<file path="src/rtl/operand_fetch_stage_if.sv">
// Operand fetch stage bundle: decoded-instruction input, writeback port,
// and the valid/ready operand slot feeding the ALU.
interface operand_fetch_stage_if #(
    parameter int DATA_W = 32,
    parameter int ADDR_W = 5
);
    logic              in_valid;
    logic              in_ready;
    logic [ADDR_W-1:0] rs;
    logic [ADDR_W-1:0] rt;
    logic [4:0]        sa;
    logic [15:0]       imm;
    logic              use_sa;
    logic              use_imm;
    logic              sext;
    logic [3:0]        aluc_in;
    logic              flush;
    logic              wb_we;
    logic [ADDR_W-1:0] wb_rn;
    logic [DATA_W-1:0] wb_d;
    logic              out_valid;
    logic              out_ready;
    logic [DATA_W-1:0] opa;
    logic [DATA_W-1:0] opb;
    logic [3:0]        aluc;

    modport master (
        output in_valid, rs, rt, sa, imm, use_sa, use_imm, sext, aluc_in,
        output flush, wb_we, wb_rn, wb_d, out_ready,
        input  in_ready, out_valid, opa, opb, aluc
    );

    modport slave (
        input  in_valid, rs, rt, sa, imm, use_sa, use_imm, sext, aluc_in,
        input  flush, wb_we, wb_rn, wb_d, out_ready,
        output in_ready, out_valid, opa, opb, aluc
    );
endinterface

</file>
<file path="src/rtl/operand_fetch_stage.sv">
// Register-read stage: 2R1W register file with writeback bypass, operand
// select, and a one-entry valid/ready slot driving the ALU inputs.
module operand_fetch_stage #(
    parameter int DATA_W  = 32,
    parameter int ADDR_W  = 5,
    parameter bit R0_ZERO = 1'b1
) (
    input  logic                  clk,
    input  logic                  rst,
    operand_fetch_stage_if.slave  bus
);
    localparam int NREG = 1 << ADDR_W;

    logic [DATA_W-1:0] r_rf [NREG];
    logic              r_valid;
    logic [DATA_W-1:0] r_opa;
    logic [DATA_W-1:0] r_opb;
    logic [3:0]        r_aluc;

    logic              w_wr_ok;
    logic              w_in_ready;
    logic              w_accept;
    logic [DATA_W-1:0] w_rs;
    logic [DATA_W-1:0] w_rt;
    logic [DATA_W-1:0] w_imm_ext;
    logic [DATA_W-1:0] w_opa_sel;
    logic [DATA_W-1:0] w_opb_sel;

    assign w_wr_ok = bus.wb_we && ((bus.wb_rn != '0) || !R0_ZERO);

    always_ff @(posedge clk) begin
        if (rst) begin
            for (int i = 0; i < NREG; i++) begin
                r_rf[i] <= '0;
            end
        end else if (w_wr_ok) begin
            r_rf[bus.wb_rn] <= bus.wb_d;
        end
    end

    // Same-cycle writeback wins over the array; index 0 overrides both.
    always_comb begin
        w_rs = r_rf[bus.rs];
        if (w_wr_ok && (bus.wb_rn == bus.rs)) begin
            w_rs = bus.wb_d;
        end
        if (R0_ZERO && (bus.rs == '0)) begin
            w_rs = '0;
        end
    end

    always_comb begin
        w_rt = r_rf[bus.rt];
        if (w_wr_ok && (bus.wb_rn == bus.rt)) begin
            w_rt = bus.wb_d;
        end
        if (R0_ZERO && (bus.rt == '0)) begin
            w_rt = '0;
        end
    end

    assign w_imm_ext = bus.sext ? {{(DATA_W-16){bus.imm[15]}}, bus.imm}
                                : {{(DATA_W-16){1'b0}}, bus.imm};
    assign w_opa_sel = bus.use_sa ? {{(DATA_W-5){1'b0}}, bus.sa} : w_rs;
    assign w_opb_sel = bus.use_imm ? w_imm_ext : w_rt;

    assign w_in_ready = !r_valid || bus.out_ready || bus.flush;
    assign w_accept   = bus.in_valid && w_in_ready;

    always_ff @(posedge clk) begin
        if (rst) begin
            r_valid <= 1'b0;
            r_opa   <= '0;
            r_opb   <= '0;
            r_aluc  <= '0;
        end else if (bus.flush) begin
            r_valid <= 1'b0;
        end else if (w_accept) begin
            r_valid <= 1'b1;
            r_opa   <= w_opa_sel;
            r_opb   <= w_opb_sel;
            r_aluc  <= bus.aluc_in;
        end else if (bus.out_ready) begin
            r_valid <= 1'b0;
        end
    end

    assign bus.in_ready  = w_in_ready;
    assign bus.out_valid = r_valid;
    assign bus.opa       = r_opa;
    assign bus.opb       = r_opb;
    assign bus.aluc      = r_aluc;
endmodule

</file>
<file path="src/flat_wrapper.sv">
// flat-port wrapper written by rule: the top's interface ports become plain ports
module operand_fetch_stage_flat 
#(
    parameter int DATA_W  = 32,
    parameter int ADDR_W  = 5,
    parameter bit R0_ZERO = 1'b1
)
  (clk, rst, bus_in_valid, bus_rs, bus_rt, bus_sa, bus_imm, bus_use_sa, bus_use_imm, bus_sext, bus_aluc_in, bus_flush, bus_wb_we, bus_wb_rn, bus_wb_d, bus_out_ready, bus_in_ready, bus_out_valid, bus_opa, bus_opb, bus_aluc);
  operand_fetch_stage_if #(.DATA_W(DATA_W), .ADDR_W(ADDR_W)) bus_i ();
  input  logic clk;
  input  logic rst;
  input wire logic [$bits(bus_i.in_valid)-1:0] bus_in_valid;
  input wire logic [$bits(bus_i.rs)-1:0] bus_rs;
  input wire logic [$bits(bus_i.rt)-1:0] bus_rt;
  input wire logic [$bits(bus_i.sa)-1:0] bus_sa;
  input wire logic [$bits(bus_i.imm)-1:0] bus_imm;
  input wire logic [$bits(bus_i.use_sa)-1:0] bus_use_sa;
  input wire logic [$bits(bus_i.use_imm)-1:0] bus_use_imm;
  input wire logic [$bits(bus_i.sext)-1:0] bus_sext;
  input wire logic [$bits(bus_i.aluc_in)-1:0] bus_aluc_in;
  input wire logic [$bits(bus_i.flush)-1:0] bus_flush;
  input wire logic [$bits(bus_i.wb_we)-1:0] bus_wb_we;
  input wire logic [$bits(bus_i.wb_rn)-1:0] bus_wb_rn;
  input wire logic [$bits(bus_i.wb_d)-1:0] bus_wb_d;
  input wire logic [$bits(bus_i.out_ready)-1:0] bus_out_ready;
  output wire logic [$bits(bus_i.in_ready)-1:0] bus_in_ready;
  output wire logic [$bits(bus_i.out_valid)-1:0] bus_out_valid;
  output wire logic [$bits(bus_i.opa)-1:0] bus_opa;
  output wire logic [$bits(bus_i.opb)-1:0] bus_opb;
  output wire logic [$bits(bus_i.aluc)-1:0] bus_aluc;
  assign bus_i.in_valid = bus_in_valid;
  assign bus_i.rs = bus_rs;
  assign bus_i.rt = bus_rt;
  assign bus_i.sa = bus_sa;
  assign bus_i.imm = bus_imm;
  assign bus_i.use_sa = bus_use_sa;
  assign bus_i.use_imm = bus_use_imm;
  assign bus_i.sext = bus_sext;
  assign bus_i.aluc_in = bus_aluc_in;
  assign bus_i.flush = bus_flush;
  assign bus_i.wb_we = bus_wb_we;
  assign bus_i.wb_rn = bus_wb_rn;
  assign bus_i.wb_d = bus_wb_d;
  assign bus_i.out_ready = bus_out_ready;
  assign bus_in_ready = bus_i.in_ready;
  assign bus_out_valid = bus_i.out_valid;
  assign bus_opa = bus_i.opa;
  assign bus_opb = bus_i.opb;
  assign bus_aluc = bus_i.aluc;
  operand_fetch_stage #(.DATA_W(DATA_W), .ADDR_W(ADDR_W), .R0_ZERO(R0_ZERO)) u_core (.clk(clk), .rst(rst), .bus(bus_i));
endmodule
</file>
<file path="config.mk">
export PLATFORM = ihp-sg13g2
export DESIGN_NAME = operand_fetch_stage_flat
export DESIGN_NICKNAME = d
export VERILOG_FILES = /design/src/rtl/operand_fetch_stage_if.sv /design/src/rtl/operand_fetch_stage.sv /design/src/flat_wrapper.sv
export SDC_FILE = /design/constraint.sdc
export NUM_CORES = 2
export LEC_CHECK = 0
export BUFFER_PORTS_ARGS = -buffer_cell sg13g2_buf_2
export CAP_MARGIN = 20
export CORE_MARGIN = 22
export CORE_UTILIZATION = 35
export CTS_BUF_LIST = sg13g2_buf_4
export CTS_CLUSTER_SIZE = 5
export DETAILED_ROUTE_END_ITERATION = 12
export GPL_TIMING_DRIVEN = 0
export HOLD_SLACK_MARGIN = 0.15
export SKIP_LAST_GASP = 1
export SLEW_MARGIN = 20
export SYNTH_ARGS = -nofsm -noshare
export SYNTH_HDL_FRONTEND = slang
export SYNTH_SLANG_ARGS = --single-unit
export TNS_END_PERCENT = 20
</file>
<file path="constraint.sdc">
create_clock -name clk -period 1.3 [get_ports clk]
set_input_delay 0.065 -clock clk [delete_from_list [all_inputs] [get_ports clk]]
set_output_delay 0.065 -clock clk [all_outputs]
set_load 0.01 [all_outputs]
</file>
# After elaboration in Yosys (flattened, before gate mapping)
# Memory sizes are Yosys's and may differ from the RTL's.
# Index checks and enable logic that the tools add are counted.
[op_classes]
mux = 17
bitwise = 1
reduce_logical = 14
n_eq_ne = 2
[op_table]
columns = ["op", "count"]
rows = [
  ["$mux 32", 8],
  ["$reduce_or 32->1", 1],
  ["$eq 5x5->1", 2],
  ["$logic_not 5->1", 2],
  ["$mux 1", 8],
  ["$mux 5", 1],
  ["$reduce_bool 5->1", 1],
  ["$logic_and 1x1->1", 4],
  ["$logic_or 1x1->1", 2],
  ["$reduce_and 2->1", 1],
  ["$reduce_bool 2->1", 1],
  ["$reduce_or 2->1", 1],
  ["$logic_not 1->1", 1],
  ["$not 1->1", 1],
]
[totals]
ram_bits = 1024
register_bits = 69
input_bits = 81
n_memories = 1
elab_cells = 39
[memory_table]
columns = ["name", "words", "width", "read_ports", "rd_clocked_by_memory_dff", "wr", "line_no", "text"]
rows = [
  ["u_core.r_rf", 32, 32, 2, 0, 32, "operand_fetch_stage.sv:14", "logic [DATA_W-1:0] r_rf [NREG];"],
]

# Logic depth before layout (Yosys ltp)
[logic_depth]
depth_word = 7
mapped_depth = 11
ltp_nobuf = 6

# Worst setup path before layout
# No wires, ideal clock.
[synth_timing]
kind = "in2reg"
from = "input port bus_wb_rn[3]"
to = "register u_core.r_opa[2] (netlist: u_core.bus.opa[2])"
t_arrival_ps = 1088
t_required_ps = 1183
path_stages = 11
path_slack_ps = 94
setup_time_ps = 117
cell_sequence = "buf_8 -> or3_1 -> buf_4 -> o21ai_1 -> nor4_2 -> buf_8 -> or3_1 -> buf_8 -> buf_8 -> a221oi_1 -> a21o_1"
[synth_between]
elab_chain_len = 6
elab_cells_between_ends = 7
cone_classes = "eq/ne (1); mux (3); reduce/logical (3)"
[synth_lines]
columns = ["item", "line_no", "text"]
rows = [
  ["start: declaration", "flat_wrapper.sv:23", "input wire logic [$bits(bus_i.wb_rn)-1:0] bus_wb_rn;"],
  ["$reduce_bool 5->1", "operand_fetch_stage.sv:29", "assign w_wr_ok = bus.wb_we && ((bus.wb_rn != '0) || !R0_ZERO);"],
  ["$logic_and 1x1->1", "operand_fetch_stage.sv:29", ""],
  ["$logic_and 1x1->1 (*)", "operand_fetch_stage.sv:44", "if (w_wr_ok && (bus.wb_rn == bus.rs)) begin"],
  ["$mux 32 (*)", "operand_fetch_stage.sv:44", ""],
  ["$mux 32 (*)", "operand_fetch_stage.sv:47", "if (R0_ZERO && (bus.rs == '0)) begin"],
  ["$mux 32 (*)", "operand_fetch_stage.sv:64", "assign w_opa_sel = bus.use_sa ? {{(DATA_W-5){1'b0}}, bus.sa} : w_rs;"],
  ["end signal: assignment", "operand_fetch_stage.sv:80", "r_opa <= w_opa_sel;"],
  ["end: declaration", "operand_fetch_stage.sv:16", "logic [DATA_W-1:0] r_opa;"],
]
# Mark *: on every way between the ends. The rest lies on a longest branch, timed or not.
# A chain may end at the register's enable or synchronous reset.

# Final worst setup path
[layout_timing]
from = "input port bus_rs[4]"
to = "register u_core.r_opa[3] (netlist: u_core.bus.opa[3])"
[layout_between]
elab_chain_len = 5
elab_cells_between_ends = 7
cone_classes = "eq/ne (1); mux (3); reduce/logical (2); memory (1)"
[layout_lines]
columns = ["item", "line_no", "text"]
rows = [
  ["start: declaration", "flat_wrapper.sv:13", "input wire logic [$bits(bus_i.rs)-1:0] bus_rs;"],
  ["parallel branches: the longest is 3 deep, another holds $mem_v2 32x32", "-", ""],
  ["$mux 32 (*)", "operand_fetch_stage.sv:47", ""],
  ["$mux 32 (*)", "operand_fetch_stage.sv:64", ""],
]
# Mark *: on every way between the ends.

==> flow_metrics.py <==
metrics = {
    "timing": {
        "period_needed_ns": 2.02,
        "whs_ns": -0.0420,
        "rsz0062_at_grt": "yes",
        "setup_ws_ns": -0.725,
        "tightestPinTransition_ns": 0.840,
        "fmax_ghz": 0.494,
        "setup_tns_ns": -143.79,
        "finalHoldViolCount": 1,
        "period_share_pct": 156,
        "max-slew-margin-rel_pct": 66.5,
        "finalMaxSlewViolations": 0,
        "drv_fanout": 2,
        "setup_violations": 857,
        "fin_skew_ns": 0.0578,
    },
    "worst_setup_path": {
        "cp-start-kind": "input port",
        "endpoint_kind": "flop",
        "crit_family": "buffers and inverters",
        "critPathKind": "in -> reg",
        "path_buf_inv": 4,
        "reg2reg_depth": 4,
        "cp_data_arrival_time_ns": 2.64,
        "crit_path_top_delay_cell": "dlygate4sd3_1",
        "max_stage_delay_ns": 0.65,
        "path_cells": "buf_2, dlygate4sd3_1, buf_1, buf_1, o21ai_1, a221oi_1, a221oi_1, a21o_1",
        "required_ns": 1.91,
        "worst-path-stages": 8,
        "worstPathMaxFanout": 8,
    },
    "synth": {
        "synth_seq_cells": 1061,
        "synth.yosys.seq_area_share_pct": 45.4,
        "synthDistinctLibCells": 36,
        "synth_area_per_cell_sq_um": 16.9,
        "yosys_warnings": 1,
        "synth-main-ff-cell": "dfrbpq_1",
        "synth_cells": 6752,
        "synth_area_sq_um": 114000,
    },
    "hold_path": {
        "hold_depth": 8,
        "hp-class": "in -> reg",
    },
    "power_and_ir_drop": {
        "power_mw": 70.8,
        "vdd_ir_drop_max_mv": 14.3,
        "power_density_nw_per_um2": 506,
        "p_leak_nw": 12400,
    },
    "grt": {
        "grt-ovfl-total": 0,
        "busiest_layer": "Metal2",
        "metal4_usage_pct": 9.12,
        "grt_pass1_wl_mm": 733,
        "grt_pass1_vias": 63300,
        "grt_max_degree": 17,
        "grt_antenna_before_repair": 10,
        "grt_usage_pct": 19.0,
        "use_metal3_pct": 28.7,
        "grtUsagemetal2_pct": 36.2,
    },
    "clock_network": {
        "clockBufferDepth": 4,
        "clk_latency_ns": 0.77,
        "cts_tree": "built",
        "cts_sinks": 1061,
        "root_buffer": "buf_4",
        "clk_pin_slew_ns": 0.05,
        "htreeDepth": 5,
        "cts_made_buffers": 267,
    },
    "drt": {
        "ant_nets": 0,
        "drt-total-wl_mm": 586,
        "first_pass_iters": 8,
        "post_drt_via_cell_ratio": 7.93,
        "wl_per_cell_um": 63.5,
        "drc": 0,
        "vias": 73100,
        "dr.first_iter.drc_count": 13200,
    },
    "floorplanning": {
        "num_rows": 151,
        "fp.dieW_um": 616,
        "taps": 0,
        "dieArea_sq_um": 379000,
        "coreArea_sq_um": 326000,
        "initial_utilization_pct": 35.1,
        "die_h_um": 616,
        "io_pins": 151,
    },
    "outcome": {
        "failed_checks": "hold timing, fanout limit, setup timing",
        "status": "finished, violations left",
    },
    "placed_design": {
        "dp.cells": 8590,
        "routabilityCongestion": 0.770,
        "hpwl_mm": 472,
        "io_buffers": 102,
    },
    "finish": {
        "multi_input_area_sq_um": 53300,
        "num-nets-final": 9261,
        "register_area_sq_um": 52200,
        "utilization_pct": 42.9,
        "drive_above_1_share_pct": 14.4,
        "area_growth_pct": 22.4,
        "n_fill_cell": 19600,
        "instances_no_fill": 9221,
    },
    "flow_run": {
        "cap_viol_max_count": 0,
    },
}
[cell type report]
| cell class | instances | area share (%) |
|---|---|---|
| Multi-Input combinational cell | 4895 | 38.1 |
| Sequential cell | 1061 | 37.3 |
| Timing Repair Buffer | 1100 | 9.03 |
| Buffer | 773 | 7.00 |
| Tie cell | 1061 | 5.50 |
| Clock buffer | 273 | 2.83 |
| Clock inverter | 28 | 0.110 |
| Inverter | 21 | 0.0920 |
| Antenna cell | 9 | 0.0350 |
[cell usage in the layout, fill, tap and decap left out, types with 4 or more instances in the layout]
cell and n:
a21o_1 26, a21oi_1 189, a21oi_2 25, a221oi_1 191
a22oi_1 70, and2_1 68, and4_1 6, antennanp 9
buf_1 772, buf_16 24, buf_2 414, buf_4 479
buf_8 213, dfrbpq_1 924, dfrbpq_2 137, dlygate4sd3_1 243
inv_1 44, mux2_1 234, mux2_2 7, mux4_1 313
nand2_1 2108, nand2b_1 88, nand3_1 103, nand3b_1 7
nand4_1 11, nor2_1 96, nor2_2 4, nor2b_1 9
nor2b_2 4, nor3_1 18, o21ai_1 1258, or2_1 30
or3_1 4, tiehi 1061, xnor2_1 6
[registers in the layout, summed over array words and instances (netlist names)]
| register | cells |
|---|---|
| u_core.bus.aluc | 4 |
| u_core.bus.opa | 32 |
| u_core.bus.opb | 32 |
| u_core.bus.out_valid | 1 |
| u_core.r_rf | 992 |
[power by group]
| part | switching (mW) | total, mW | internal (mW) |
|---|---|---|---|
| clock network | 9.43 | 17.2 | 7.76 |
| registers | 0.246 | 44.7 | 44.4 |
| logic | 5.83 | 8.93 | 3.10 |
| total | 15.5 | 70.8 | 55.3 |
[Yosys cell counts (30+ instances only)]
cell type,count,area [sq um]
o21ai_1,1258,11400
nand3_1,103,934
buf_8,119,2810
buf_2,229,2080
mux2_1,241,4370
mux4_1,313,11900
buf_1,269,1950
dfrbpq_1,1061,52000
and2_1,70,635
or2_1,30,272
nand2_1,2111,15300
nor2_1,98,711
buf_4,155,2250
nand2b_1,88,798
a21oi_1,214,1940
a221oi_1,191,2770
a22oi_1,70,759
[final timing paths]
check,end,from,slack [ns]
hold / removal,u_core.bus.opa[7],bus_rs[1],-0.04
setup reg to reg,u_core.bus.opa[8],u_core.r_rf[20][8],-0.50
setup / recovery,u_core.bus.opa[3],bus_rs[4],-0.72
hold reg to reg,u_core.bus.aluc[3],u_core.bus.aluc[3],0.31
[tightest hold or removal path: stages]
cell and delay (ns):
buf_8 0.07, xnor2_1 0.08, nand3_1 0.06, nor4_2 0.05
buf_8 0.10, and2_1 0.08, a22oi_1 0.07, o21ai_1 0.07
[stage by stage]
stage,area [sq um],setup WS (ns),hold slack (ns)
floorplan,122000,0.0944,0.171
global placement,123000,-1.17,0.242
detailed placement,128000,-3.11,0.249
CTS,139000,-0.459,-0.117
global route,140000,-0.408,-0.153
finish,140000,-0.725,-0.0420
[cell families after synthesis]
logic type | synth area share (%)
and+or+nand+nor | 17.0
AOI/OAI and AO/OA | 15.1
DFF | 45.4
buffers and inverters | 8.13
muxes | 14.2
xor gates and xnor gates | 0.114
other | 0.00634
[per-layer routing]
metal / vias up / wire length (um)
Metal3: 8991 / 232000
Metal1: 28500 / -
Metal2: 33400 / 188000
Metal4: 2204 / 125000
Metal5: - / 41100
[repair_timing]
action / CTS / global route
hold endpoints to repair: 611 / 130
setup endpoints to repair: 344 / 929
setup buffers: 72 / 6
pin swaps: 170 / 24
hold buffers: 196 / 50
gates resized for setup: 619 / 99
No activity file was read; power rests on OpenSTA's default activity.
